**config.mk**
```make
export PLATFORM = asap7
export DESIGN_NAME = serial_adder
export DESIGN_NICKNAME = d
export VERILOG_FILES = /design/src/rtl/serial_adder.sv
export SDC_FILE = /design/constraint.sdc
export NUM_CORES = 1
export LEC_CHECK = 0
export BUFFER_PORTS_ARGS = -buffer_cell BUFx2_ASAP7_75t_R
export CAP_MARGIN = 20
export CORE_MARGIN = 1.2
export CORE_UTILIZATION = 25
export CORNER = WC
export DETAILED_ROUTE_END_ITERATION = 8
export HOLD_SLACK_MARGIN = 12.0
export PLACE_DENSITY = 0.49
export SKIP_CTS_REPAIR_TIMING = 1
export SLEW_MARGIN = 25
export SYNTH_ARGS = -nofsm -noshare
export SYNTH_HDL_FRONTEND = slang
export SYNTH_SLANG_ARGS = --single-unit
```
**constraint.sdc**
```tcl
# times in ps, capacitances in fF
create_clock -name clk -period 340 [get_ports clk]
set_clock_uncertainty 20 [all_clocks]
set_input_delay 17 -clock clk [delete_from_list [all_inputs] [get_ports clk]]
set_output_delay 17 -clock clk [all_outputs]
set_load 0.5 [all_outputs]
```
**src/rtl/serial_adder.sv**
```systemverilog
// serial_adder: bit-serial WIDTH-bit adder built from one full-adder cell and a
// registered carry. It processes one bit per clock, LSB first. Operands come in
// through a valid/ready handshake. The result is held behind a second
// valid/ready handshake until the consumer takes it.
//
// Optional build feature: define SERIAL_ADDER_OVF_EN to add the 'ovf' output.
// That output is the signed two's-complement overflow flag, equal to the carry
// into the MSB XOR the carry out of the MSB.
module serial_adder #(
    parameter int WIDTH = 8
) (
    input  logic             clk,
    input  logic             rst_n,
    input  logic             in_valid,
    output logic             in_ready,
    input  logic [WIDTH-1:0] a,
    input  logic [WIDTH-1:0] b,
    input  logic             cin,
    output logic             out_valid,
    input  logic             out_ready,
    output logic [WIDTH-1:0] sum,
    output logic             cout,
    output logic             busy
`ifdef SERIAL_ADDER_OVF_EN
    ,
    output logic             ovf
`endif
);

    // The bit counter needs at least one bit, so WIDTH=1 still gets a legal vector.
    localparam int CW = (WIDTH > 1) ? $clog2(WIDTH) : 1;
    localparam logic [CW-1:0] LAST_BIT = CW'(WIDTH - 1);

    typedef enum logic [1:0] {
        IDLE = 2'd0,
        RUN  = 2'd1,
        DONE = 2'd2
    } state_t;

    state_t           state;
    logic [WIDTH-1:0] a_sh;
    logic [WIDTH-1:0] b_sh;
    logic             carry;
    logic [CW-1:0]    count;

    logic             bit_s;
    logic             carry_nx;
    logic [WIDTH-1:0] sum_nx;

    // Full-adder cell acting on the current LSBs of the operand shift registers.
    always_comb begin
        bit_s    = a_sh[0] ^ b_sh[0] ^ carry;
        carry_nx = (a_sh[0] & b_sh[0]) | (a_sh[0] & carry) | (b_sh[0] & carry);
    end

    // The sum register fills from the MSB end. After WIDTH shifts, bit 0 holds
    // the first (LSB) result bit. With WIDTH=1 the new bit is the whole register.
    generate
        if (WIDTH == 1) begin : g_sum_w1
            assign sum_nx = bit_s;
        end else begin : g_sum_wn
            assign sum_nx = {bit_s, sum[WIDTH-1:1]};
        end
    endgenerate

    // Handshake FSM and serial datapath. All outputs are registered here.
    // NOTE: state and outputs use non-blocking assignments so every register
    // samples pre-edge values; blocking here would let later lines see new values.
    always_ff @(posedge clk or negedge rst_n) begin
        if (!rst_n) begin
            state     <= IDLE;
            in_ready  <= 1'b1;
            out_valid <= 1'b0;
            busy      <= 1'b0;
            a_sh      <= '0;
            b_sh      <= '0;
            carry     <= 1'b0;
            count     <= '0;
            sum       <= '0;
            cout      <= 1'b0;
`ifdef SERIAL_ADDER_OVF_EN
            ovf       <= 1'b0;
`endif
        end else begin
            case (state)
                IDLE: begin
                    if (in_valid) begin
                        a_sh     <= a;
                        b_sh     <= b;
                        carry    <= cin;
                        count    <= '0;
                        state    <= RUN;
                        in_ready <= 1'b0;
                        busy     <= 1'b1;
                    end
                end
                RUN: begin
                    a_sh  <= a_sh >> 1;
                    b_sh  <= b_sh >> 1;
                    carry <= carry_nx;
                    sum   <= sum_nx;
                    count <= count + CW'(1);
                    if (count == LAST_BIT) begin
                        // Final bit: the carry into the MSB is the pre-edge carry.
                        cout      <= carry_nx;
`ifdef SERIAL_ADDER_OVF_EN
                        ovf       <= carry ^ carry_nx;
`endif
                        count     <= '0;
                        state     <= DONE;
                        out_valid <= 1'b1;
                    end
                end
                DONE: begin
                    if (out_ready) begin
                        state     <= IDLE;
                        out_valid <= 1'b0;
                        in_ready  <= 1'b1;
                        busy      <= 1'b0;
                    end
                end
                default: begin
                    state     <= IDLE;
                    out_valid <= 1'b0;
                    in_ready  <= 1'b1;
                    busy      <= 1'b0;
                end
            endcase
        end
    end

endmodule

```
# Yosys cells after proc, flatten, opt, wreduce, memory -nomap -nowiden
# Index checks and enable logic that the tools add are counted.
# Widths: inputs -> output; s select.
dict set report word_totals {
  mem_count 0
  mem_bits_rw 0
  word_cells 54
  regBits 34
  out_inout_bits 12
  mem_bits_ro 0
  input_bits 21
  latch_bits 0
}
dict set report op_classes {
  n_lt_le_gt_ge 0
  n_mux 21
  n_reduce_logical 7
  addsub 1
  n_bitwise 9
  div 0
  n_mul 0
  eq_ne 6
  shifts 0
}
# cell n
set ops {}
lappend ops {{$pmux 8 s2} 2}
lappend ops {{$mux 8} 2}
lappend ops {{$pmux 1 s3} 3}
lappend ops {{$reduce_and 3->1} 3}
lappend ops {{$mux 1} 6}
lappend ops {{$mux 2} 3}
lappend ops {{$mux 3} 2}
lappend ops {{$ne 2x2->1 const B} 3}
lappend ops {{$pmux 2 s3} 1}
lappend ops {{$pmux 3 s2} 1}
lappend ops {{$reduce_and 2->1} 2}
lappend ops {{$add 3x1->3 const B} 1}
lappend ops {{$and 1x1->1} 3}
lappend ops {{$eq 3x3->1 const B} 1}
lappend ops {{$eq 2x1->1 const B} 1}
lappend ops {{$eq 2x2->1 const B} 1}
lappend ops {{$logic_not 2->1} 1}
lappend ops {{$not 1->1} 2}
lappend ops {{$or 1x1->1} 2}
lappend ops {{$pmux 1 s2} 1}
lappend ops {{$reduce_bool 2->1} 1}
lappend ops {{$xor 1x1->1} 2}

# Logic depth before layout (Yosys ltp)
# Gate-level depths: netlist of run 1.
dict set report logic_depth {
  depth_word 4
  depth_mapped 6
  ltp_nobuf 5
}

# Least setup slack after synthesis of run 1
# OpenSTA, ideal clock, no wires.
dict set report synth_path {
  path_kind {register to register}
  startpoint {register state[0]}
  endpoint {register cout}
  setup_ps 34.0
  path_slack_ps -15.1
  arrival_ps 301.1
  n_path_buf 1
  synth_period_minus_slack_ps 355.1
  required_ps 286.0
  path_stages_with_launch 6
  cell_sequence {DFFASRHQNx1 -> BUFx6f -> OR4x1 -> OR2x2 -> NAND2x1 -> OA21x2}
}
dict set report synth_between {
  elab_chain_len 2
}
# item line
set synth_rtl {}
lappend synth_rtl {{from (decl)} 40} ;# state_t state;
lappend synth_rtl {{from (signal assigned)} 71} ;# state <= IDLE;
lappend synth_rtl {{from (signal assigned)} 92} ;# state <= RUN;
lappend synth_rtl {{from (signal assigned)} 110} ;# state <= DONE;
lappend synth_rtl {{$eq 2x1->1} 85} ;# case (state)
lappend synth_rtl {{$reduce_and 2->1 (no line)} -}
lappend synth_rtl {{to (signal assigned)} 105} ;# cout <= carry_nx;
lappend synth_rtl {{to (decl)} 22} ;# output logic cout,
# No other way between the ends.
# A chain may end at the register's enable or synchronous reset.

# Worst setup path in the final report of run 1
dict set report layout_path {
  startpoint {register state[0]}
  endpoint {register b_sh[1]}
}
dict set report layout_between {
  elab_chain_len 3
  elab_cells_between_ends 6
  cone_classes {2 x eq/ne; 1 x mux; 3 x reduce/logical}
}
# item line
set layout_rtl {}
lappend layout_rtl {{$eq 2x1->1 / $logic_not 2->1 (equally long branches)} 85}
lappend layout_rtl {{$reduce_bool 2->1 (no line) / $ne 2x2->1 (equally long branches)} -}
lappend layout_rtl {{$reduce_and 2->1 (no line)} -}
lappend layout_rtl {{to (signal assigned)} 99} ;# b_sh <= b_sh >> 1;
lappend layout_rtl {{to (decl)} 42} ;# logic [WIDTH-1:0] b_sh;
# Parallel ways exist; a longest one is shown, timed or not.

==> impl_metrics.yaml, run 1 <==
run_status:
  status: "finished with violations"
  violations: "negative setup slack"
sta:
  hold_viol_final: 0
  clock.fmax_ghz: 2.83
  grt_setup_unrepaired: "true"
  period_minus_slack_ps: 354
  slew_viol_final: 0
  worst_slew_pin_slew_ps: 147
  setup_slack_ps: -13.8
  max_slew_margin_pct: 54.1
  setup_viol: 17
  period_share_pct: 104
cts:
  htree_levels: 2
  cts_sinks: 34
  clock_path_buffers: 2
  path_clk_slew_ps: 48
  clk_latency_ps: 75
  cts_tree: "built"
  cts-root-buf: "BUFx2"
  cts_inserted_buffers: 5
placed_design:
  post-place-ws_ps: -16.5
  port_buffers: 32
  place.detailed.hpwl_um: 386
  gp_congestion: 0.529
  place_area_um2: 31.4
route:
  vias_per_cell: 5.37
  drc_errors: 0
  drtAntennaViolNets: 0
  vias: 2009
  m4_length_um: 38
  drt-initial-drc-count: 34
  routedWlPerCell_um: 1.53
  wirelength_um: 573
  drt-m2-wl_um: 231
  m3_length_um: 277
  first_pass_iters: 2
power_and_ir_drop:
  p_per_area_mw_per_mm2: 15200
  ir_drop_v: 0.00344
  power_leakage_uw: 0.334
critical_path:
  cpMostUsedCell: "BUFx6f"
  worstReg2RegStart: "state[0]"
  critPathMaxStageDelay_ps: 124
  crit_chain: "INVx2 > BUFx3 > OAI21x1 > BUFx6f > BUFx6f > AOI21x1"
  startpoint_type: "flop"
  rrSetupSlack_ps: -14
  cp-end-kind: "flop"
  crit_arrival_ps: 380
  rr_endpoint: "b_sh[1]"
  crit_family: "buffers and inverters"
  path_class: "reg2reg"
  cp.required_ps: 367
  ff2ff_path_depth: 6
  cp_num_buf_inv: 4
  slowest_stage: "DFFASRHQNx1"
  cp.depth: 6
  crit_fanout: 7
  crit_path_start: "state[0]"
global_routing:
  overflow: 0
  grt_pass1_vias: 1760
  grt_pass1_wl_um: 869
  grt_max_degree: 26
  grt.total_usage_pct: 4.25
floorplan:
  initial_core_util_pct: 25.6
  dieArea_um2: 158
  core_um2: 101
  fp-row-count: 37
  die_h_um: 12.6
  die_width_um: 12.6
  ios: 33
cells_and_area:
  n_antenna_cell: 0
  final_nets: 323
  multi_input_area_um2: 9.71
  layout.core_utilization_pct: 35.8
  final_area_um2: 36.1
  drive_gt1_share_pct: 46.3
  seqCellArea_um2: 12.9
  fillers: 585
  synthToLayoutAreaGrowth_pct: 40.0
worst_hold_path:
  min_to: "in_ready"
  hold_depth: 5
  hp-start: "in_valid"
  worstHoldPathType: "in2reg"
yosys:
  synth_cells: 176
  synth_top_cells_by_count: "35 x INVx1, 34 x DFFASRHQNx1, 21 x OR3x1"
  ys_ff_latch: 34
  yosysTopAreaCellShare_pct: 49.9
  synth_top_area_cell: "DFFASRHQNx1"
  yosysSeqAreaShare_pct: 49.9
  synth_warnings: 1
  synthMostInstantiatedCell: "INVx1"
  synth_area_um2: 25.8
  synth_area_per_cell_um2: 0.147
  yosys-top-cells-area: "DFFASRHQNx1 50%, OR3x1 7.1%, AOI21x1 6.8%"
  ys_async_sr_fraction_pct: 100
  ys_types: 23
  synth_top_flop_cell: "DFFASRHQNx1"
flow_run:
  drv_cap: 0
-- cell families (layout without fill, tap and decap cells) --
group / after synthesis / after routing / synth area share [%]
AO/OA/AOI/OAI: 56 / 58 / 24.4
adder cells (fa/ha/maj): 1 / 1 / 0.791
buffers and inverters: 51 / 140 / 13.2
flip-flops: 34 / 34 / 49.9
other: 1 / 34 / 0.169
AND/OR/NAND/NOR: 33 / 33 / 11.5
-- cells in the final DEF, fill, tap and decap left out, types with 5 or more instances in the layout --
| master | count |
|---|---|
| OA21x2 | 14 |
| BUFx6f | 6 |
| OA211x2 | 15 |
| OR3x1 | 21 |
| OAI21x1 | 6 |
| INVx1 | 35 |
| BUFx2 | 91 |
| DFFASRHQNx1 | 34 |
| TIEHIx1 | 34 |
| AOI21x1 | 15 |
| NAND2x1 | 5 |
-- sequential cells by signal (all words and copies together) (netlist names) --
signal and flops:
a_sh 8, b_sh 8, sum 8, count 3, state 2, busy 1, carry 1, cout 1
in_ready 1, out_valid 1
-- worst min-delay path, cell delays in order --
cell	delay [ps]
BUFx2	19
BUFx2	35
AO21x1	30
AO32x1	30
INVx1	11
-- area by class of cell --
cell class | count | area share, %
Clock buffer | 6 | 1.49
Inverter | 37 | 4.80
Multi-Input combinational cell | 92 | 26.9
Sequential cell | 34 | 35.7
Tap cell | 74 | 5.97
Tie cell | 34 | 4.12
Timing Repair Buffer | 97 | 21.1
-- power by group --
part           switching, µW  internal, µW
registers               24.9           160
clock network           28.7          19.5
logic                    141           175
-- metal layers --
metal / part of all wire [%] / up-vias / global-route usage (%)
M1: - / 796 / -
M2: 40 / 1099 / 9.11
M3: 48 / 89 / 8.44
M4: 6.6 / 25 / 1.72
M5: 4.4 / 0 / 1.49
M6: 0 / 0 / 0
M7: 0 / - / 0
-- worst max-delay path by stage --
stage                     slack [ps]      end
after floorplan                  -15     cout
after detailed placement         -16  a_sh[0]
final                            -14  b_sh[1]
after global placement           -14  a_sh[0]
after global routing             -24  b_sh[2]
after CTS                        -23  a_sh[0]
-- per-stage QoR --
step / power, µW / instances / setup TNS (ps) / hold slack (ps)
after floorplan: 439 / 209 / -66.3 / -45.8
after global placement: 479 / 316 / -87.9 / 29.7
after detailed placement: 481 / 316 / -136 / 30.6
after CTS: 529 / 322 / -232 / -63.8
after global routing: 577 / 374 / -387 / 17.3
final: 550 / 374 / -197 / 19.3
No activity file was read; power rests on OpenSTA's default activity.
==> inputs of run 2 (changes only) <==
Settings changed: PLACE_DENSITY 0.49 to unset.
==> impl_metrics.yaml, run 2 (same netlist as run 1, synthesis figures left out) <==
cells_and_area:
  final_nets: 328
  reg_top3: "a_sh (8), b_sh (8), sum (8)"
  drive_gt1_share_pct: 47.2
  final_area_um2: 36.7
  n_antenna_cell: 0
  final_cell_mix: "97 x BUFx2, 35 x INVx1, 34 x DFFASRHQNx1, 34 x TIEHIx1, 21 x OR3x1"
  synthToLayoutAreaGrowth_pct: 42.1
  final_common_cell: "BUFx2"
route:
  drt-initial-drc-count: 69
  first_pass_iters: 6
  m4_length_um: 47
  drt-m2-wl_um: 213
  wirelength_um: 557
  routedWlPerCell_um: 1.47
  m3_length_um: 274
  drc_errors: 0
  vias_per_cell: 5.52
  drtAntennaViolNets: 0
  vias: 2092
global_routing:
  grt_pass1_wl_um: 836
  grt.total_usage_pct: 4.05
  grt_max_degree: 26
  grt_pass1_vias: 1680
  overflow: 0
sta:
  hold_viol_final: 0
  hold_slack_ps: 15.7
  finalSetupTns_ps: -87.5
  period_share_pct: 103
  grt_setup_unrepaired: "true"
  max_slew_margin_pct: 72.8
  period_minus_slack_ps: 349
  setup_slack_ps: -9.13
  slew_viol_final: 0
  clock.fmax_ghz: 2.86
  setup_viol: 16
  worst_slew_pin_slew_ps: 87.1
cts:
  clk_latency_ps: 76
  cts_sinks: 34
  cts-root-buf: "BUFx2"
  path_clk_slew_ps: 44
  cts_tree: "built"
  htree_levels: 2
  clock_path_buffers: 2
  cts_inserted_buffers: 5
critical_path:
  crit_fanout: 7
  cp-end-kind: "flop"
  crit_arrival_ps: 375
  path_class: "reg2reg"
  cp.required_ps: 366
  startpoint_type: "flop"
floorplan:
  core_um2: 101
  die_h_um: 12.6
  fp-row-count: 37
  dieArea_um2: 158
  die_width_um: 12.6
  ios: 33
  initial_core_util_pct: 25.6
power_and_ir_drop:
  pwr-share-comb_pct: 58.3
  seqPwrFrac_pct: 33.2
  clockPowerShare_pct: 8.5
  p_int_uw: 363
  p_sw_uw: 199
  p_per_area_mw_per_mm2: 15400
  swShare_pct: 35.4
  ir_drop_v: 0.00357
  p_total_uw: 563
  power_leakage_uw: 0.343
run_status:
  violations: "negative setup slack"
  status: "finished with violations"
placed_design:
  place_area_um2: 31.8
  post-place-ws_ps: -3.24
  port_buffers: 32
  gp_congestion: 0.528
  place.detailed.hpwl_um: 385
worst_hold_path:
  worstHoldPathType: "in2reg"
flow_run:
  drv_cap: 0
## run 2: worst paths after layout
kind | slack (ps) | to | depth (start not counted) | startpoint
worst max-delay path | -9 | carry | 5 | state[0]
worst max register to register | -9 | carry | 5 | state[0]
min in group asynchronous | 32 | a_sh[3] | 6 | rst_n
worst min-delay path | 16 | busy | 5 | out_ready
worst min register to register | 62 | b_sh[3] | 1 | b_sh[3]
max in group asynchronous | 200 | in_ready | 6 | rst_n
## run 2: final cells by class
cell class | instances | area [µm²]
repair buffers | 103 | 8.22
repair inverters | 1 | 0.0875
clock buffers | 6 | 0.539
tie cells | 34 | 1.49
fillers | 531 | 64.2
flip-flops and latches | 34 | 12.9
well taps | 74 | 2.16
multi-input cells | 90 | 9.51
inverters | 37 | 1.78
## run 2: layer usage
metal  up-vias  global-route usage [%]  share of wire, %
M7           -                       0                 0
M6           0                       0                 0
M5           0                    1.26               3.8
M4          27                    1.60               8.4
M3         108                    7.78                49
M2        1155                    9.14                38
M1         802                       -                 -
## run 2: stage by stage
step	utilization, %	cells
final	36.3	379
after global routing	36.3	379
after CTS	32.0	326
after detailed placement	31.5	320
after global placement	31.5	320
after floorplan	-	209
## run 2: power groups by stage
stage | Sequential, µW | Clock (µW) | Combinational, µW
after floorplan | 188 | 0 | 251
after global placement | 189 | 0 | 297
after detailed placement | 189 | 0 | 299
after CTS | 186 | 49.0 | 300
after global routing | 189 | 52.3 | 347
final | 187 | 48.1 | 328
## run 2: critical path: stages (launching register included)
cell	delay, ps
DFFASRHQNx1	117
INVx2	25
OA21x2	48
BUFx6f	32
OA211x2	58
AOI21x1	20
==> inputs of run 3 (changes only) <==
Settings changed: CORE_ASPECT_RATIO set to 0.5.
==> impl_metrics.yaml, run 3 (same netlist as run 1, synthesis figures left out) <==
floorplan:
  core_um2: 100
  die_h_um: 9.58
  initial_core_util_pct: 25.7
  die_width_um: 16.8
  dieArea_um2: 161
  fp-row-count: 26
  ios: 33
cells_and_area:
  reg_top3: "a_sh (8), b_sh (8), sum (8)"
  final_nets: 323
  final_cell_mix: "91 x BUFx2, 35 x INVx1, 34 x DFFASRHQNx1, 34 x TIEHIx1, 21 x OR3x1"
  layout.core_utilization_pct: 35.5
  final_common_cell: "BUFx2"
  drive_gt1_share_pct: 46.7
  fillers: 515
  synthToLayoutAreaGrowth_pct: 38.2
  n_antenna_cell: 0
sta:
  setup_slack_ps: -9.11
  slew_viol_final: 0
  period_share_pct: 103
  max_slew_margin_pct: 55.4
  worst_slew_pin_slew_ps: 143
  grt_setup_unrepaired: "true"
  hold_viol_final: 0
  clock.fmax_ghz: 2.86
  setup_viol: 16
  hold_slack_ps: 14.3
  period_minus_slack_ps: 349
critical_path:
  rrSetupSlack_ps: -9
  crit_arrival_ps: 380
  crit_family: "compound AO/OA/AOI/OAI gates"
  rr_endpoint: "count[1]"
  ff2ff_path_depth: 5
  cp-end-kind: "flop"
  worstReg2RegStart: "state[0]"
  cp.required_ps: 371
  cp_num_buf_inv: 2
  crit_fanout: 8
  slowest_stage: "DFFASRHQNx1"
  startpoint_type: "flop"
  crit_chain: "INVx2 > BUFx6f > OAI21x1 > AO21x1 > OA21x2"
  critPathMaxStageDelay_ps: 113
  path_class: "reg2reg"
route:
  drt-initial-drc-count: 32
  m3_length_um: 276
  routedWlPerCell_um: 1.56
  drt-m2-wl_um: 200
  first_pass_iters: 4
  drc_errors: 0
  drtAntennaViolNets: 0
  wirelength_um: 551
  top_layer_used: "M5"
  vias: 2100
  vias_per_cell: 5.93
  m4_length_um: 45
cts:
  clock_path_buffers: 2
  cts-root-buf: "BUFx4"
  cts_sinks: 34
  cts_tree: "built"
  path_clk_slew_ps: 32
  clk_latency_ps: 78
  htree_levels: 2
  cts_inserted_buffers: 5
power_and_ir_drop:
  p_per_area_mw_per_mm2: 15900
  ir_drop_v: 0.00332
  power_leakage_uw: 0.332
  p_total_uw: 567
worst_hold_path:
  hp-start: "in_valid"
  worstHoldPathType: "in2reg"
  hold_depth: 5
  min_to: "in_ready"
global_routing:
  grt.total_usage_pct: 3.99
  grt_pass1_vias: 1774
  grt_pass1_wl_um: 815
  grt_max_degree: 22
  overflow: 0
placed_design:
  place.detailed.hpwl_um: 380
  port_buffers: 32
  gp_congestion: 0.540
run_status:
  violations: "negative setup slack"
  status: "finished with violations"
flow_run:
  drv_cap: 0
-- run 3: cell type report --
type	count	area, µm²	area share, %
sequential	34	12.9	36.1
tap	52	1.52	4.25
multi-input combinational	91	9.61	26.9
inverter	37	1.74	4.87
clock buffer	8	0.962	2.70
timing repair buffer	98	7.46	20.9
tie	34	1.49	4.17
-- run 3: report_power, final --
group	total [µW]	switching [µW]	internal, µW
Clock	70.7	30.5	40.3
Sequential	187	25.7	161
Combinational	310	140	169
-- run 3: metal layers --
layer / GRT usage [%] / vias up
M7: 0 / -
M6: 0 / 0
M5: 1.96 / 0
M4: 1.45 / 31
M3: 8.20 / 117
M2: 7.91 / 1156
M1: - / 796
-- run 3: worst max-delay path by stage --
stage	start	to	cells after the start	slack, ps
after floorplan	state[0]	cout	5	-15
after global placement	state[0]	a_sh[3]	5	-10
after detailed placement	state[0]	a_sh[2]	5	-17
after CTS	state[0]	b_sh[5]	5	-18
after global routing	state[0]	b_sh[1]	5	-21
final	state[0]	count[1]	5	-9
-- run 3: stage by stage --
step / instance area, µm² / setup slack (ps) / std cells / TNS, ps
2_1_floorplan: 27.3 / -15.1 / 209 / -66.3
3_3_place_gp: 30.9 / -9.84 / 297 / -127
3_5_place_dp: 30.9 / -16.8 / 297 / -214
4_1_cts: 31.8 / -18.5 / 305 / -240
5_1_grt: 35.7 / -20.8 / 354 / -235
6_report: 35.7 / -9.11 / 354 / -67.8
-- run 3: worst min-delay path, cell delays in order --
cell    delay, ps
BUFx2          19
BUFx2          32
AO21x1         29
AO32x1         30
INVx1          11
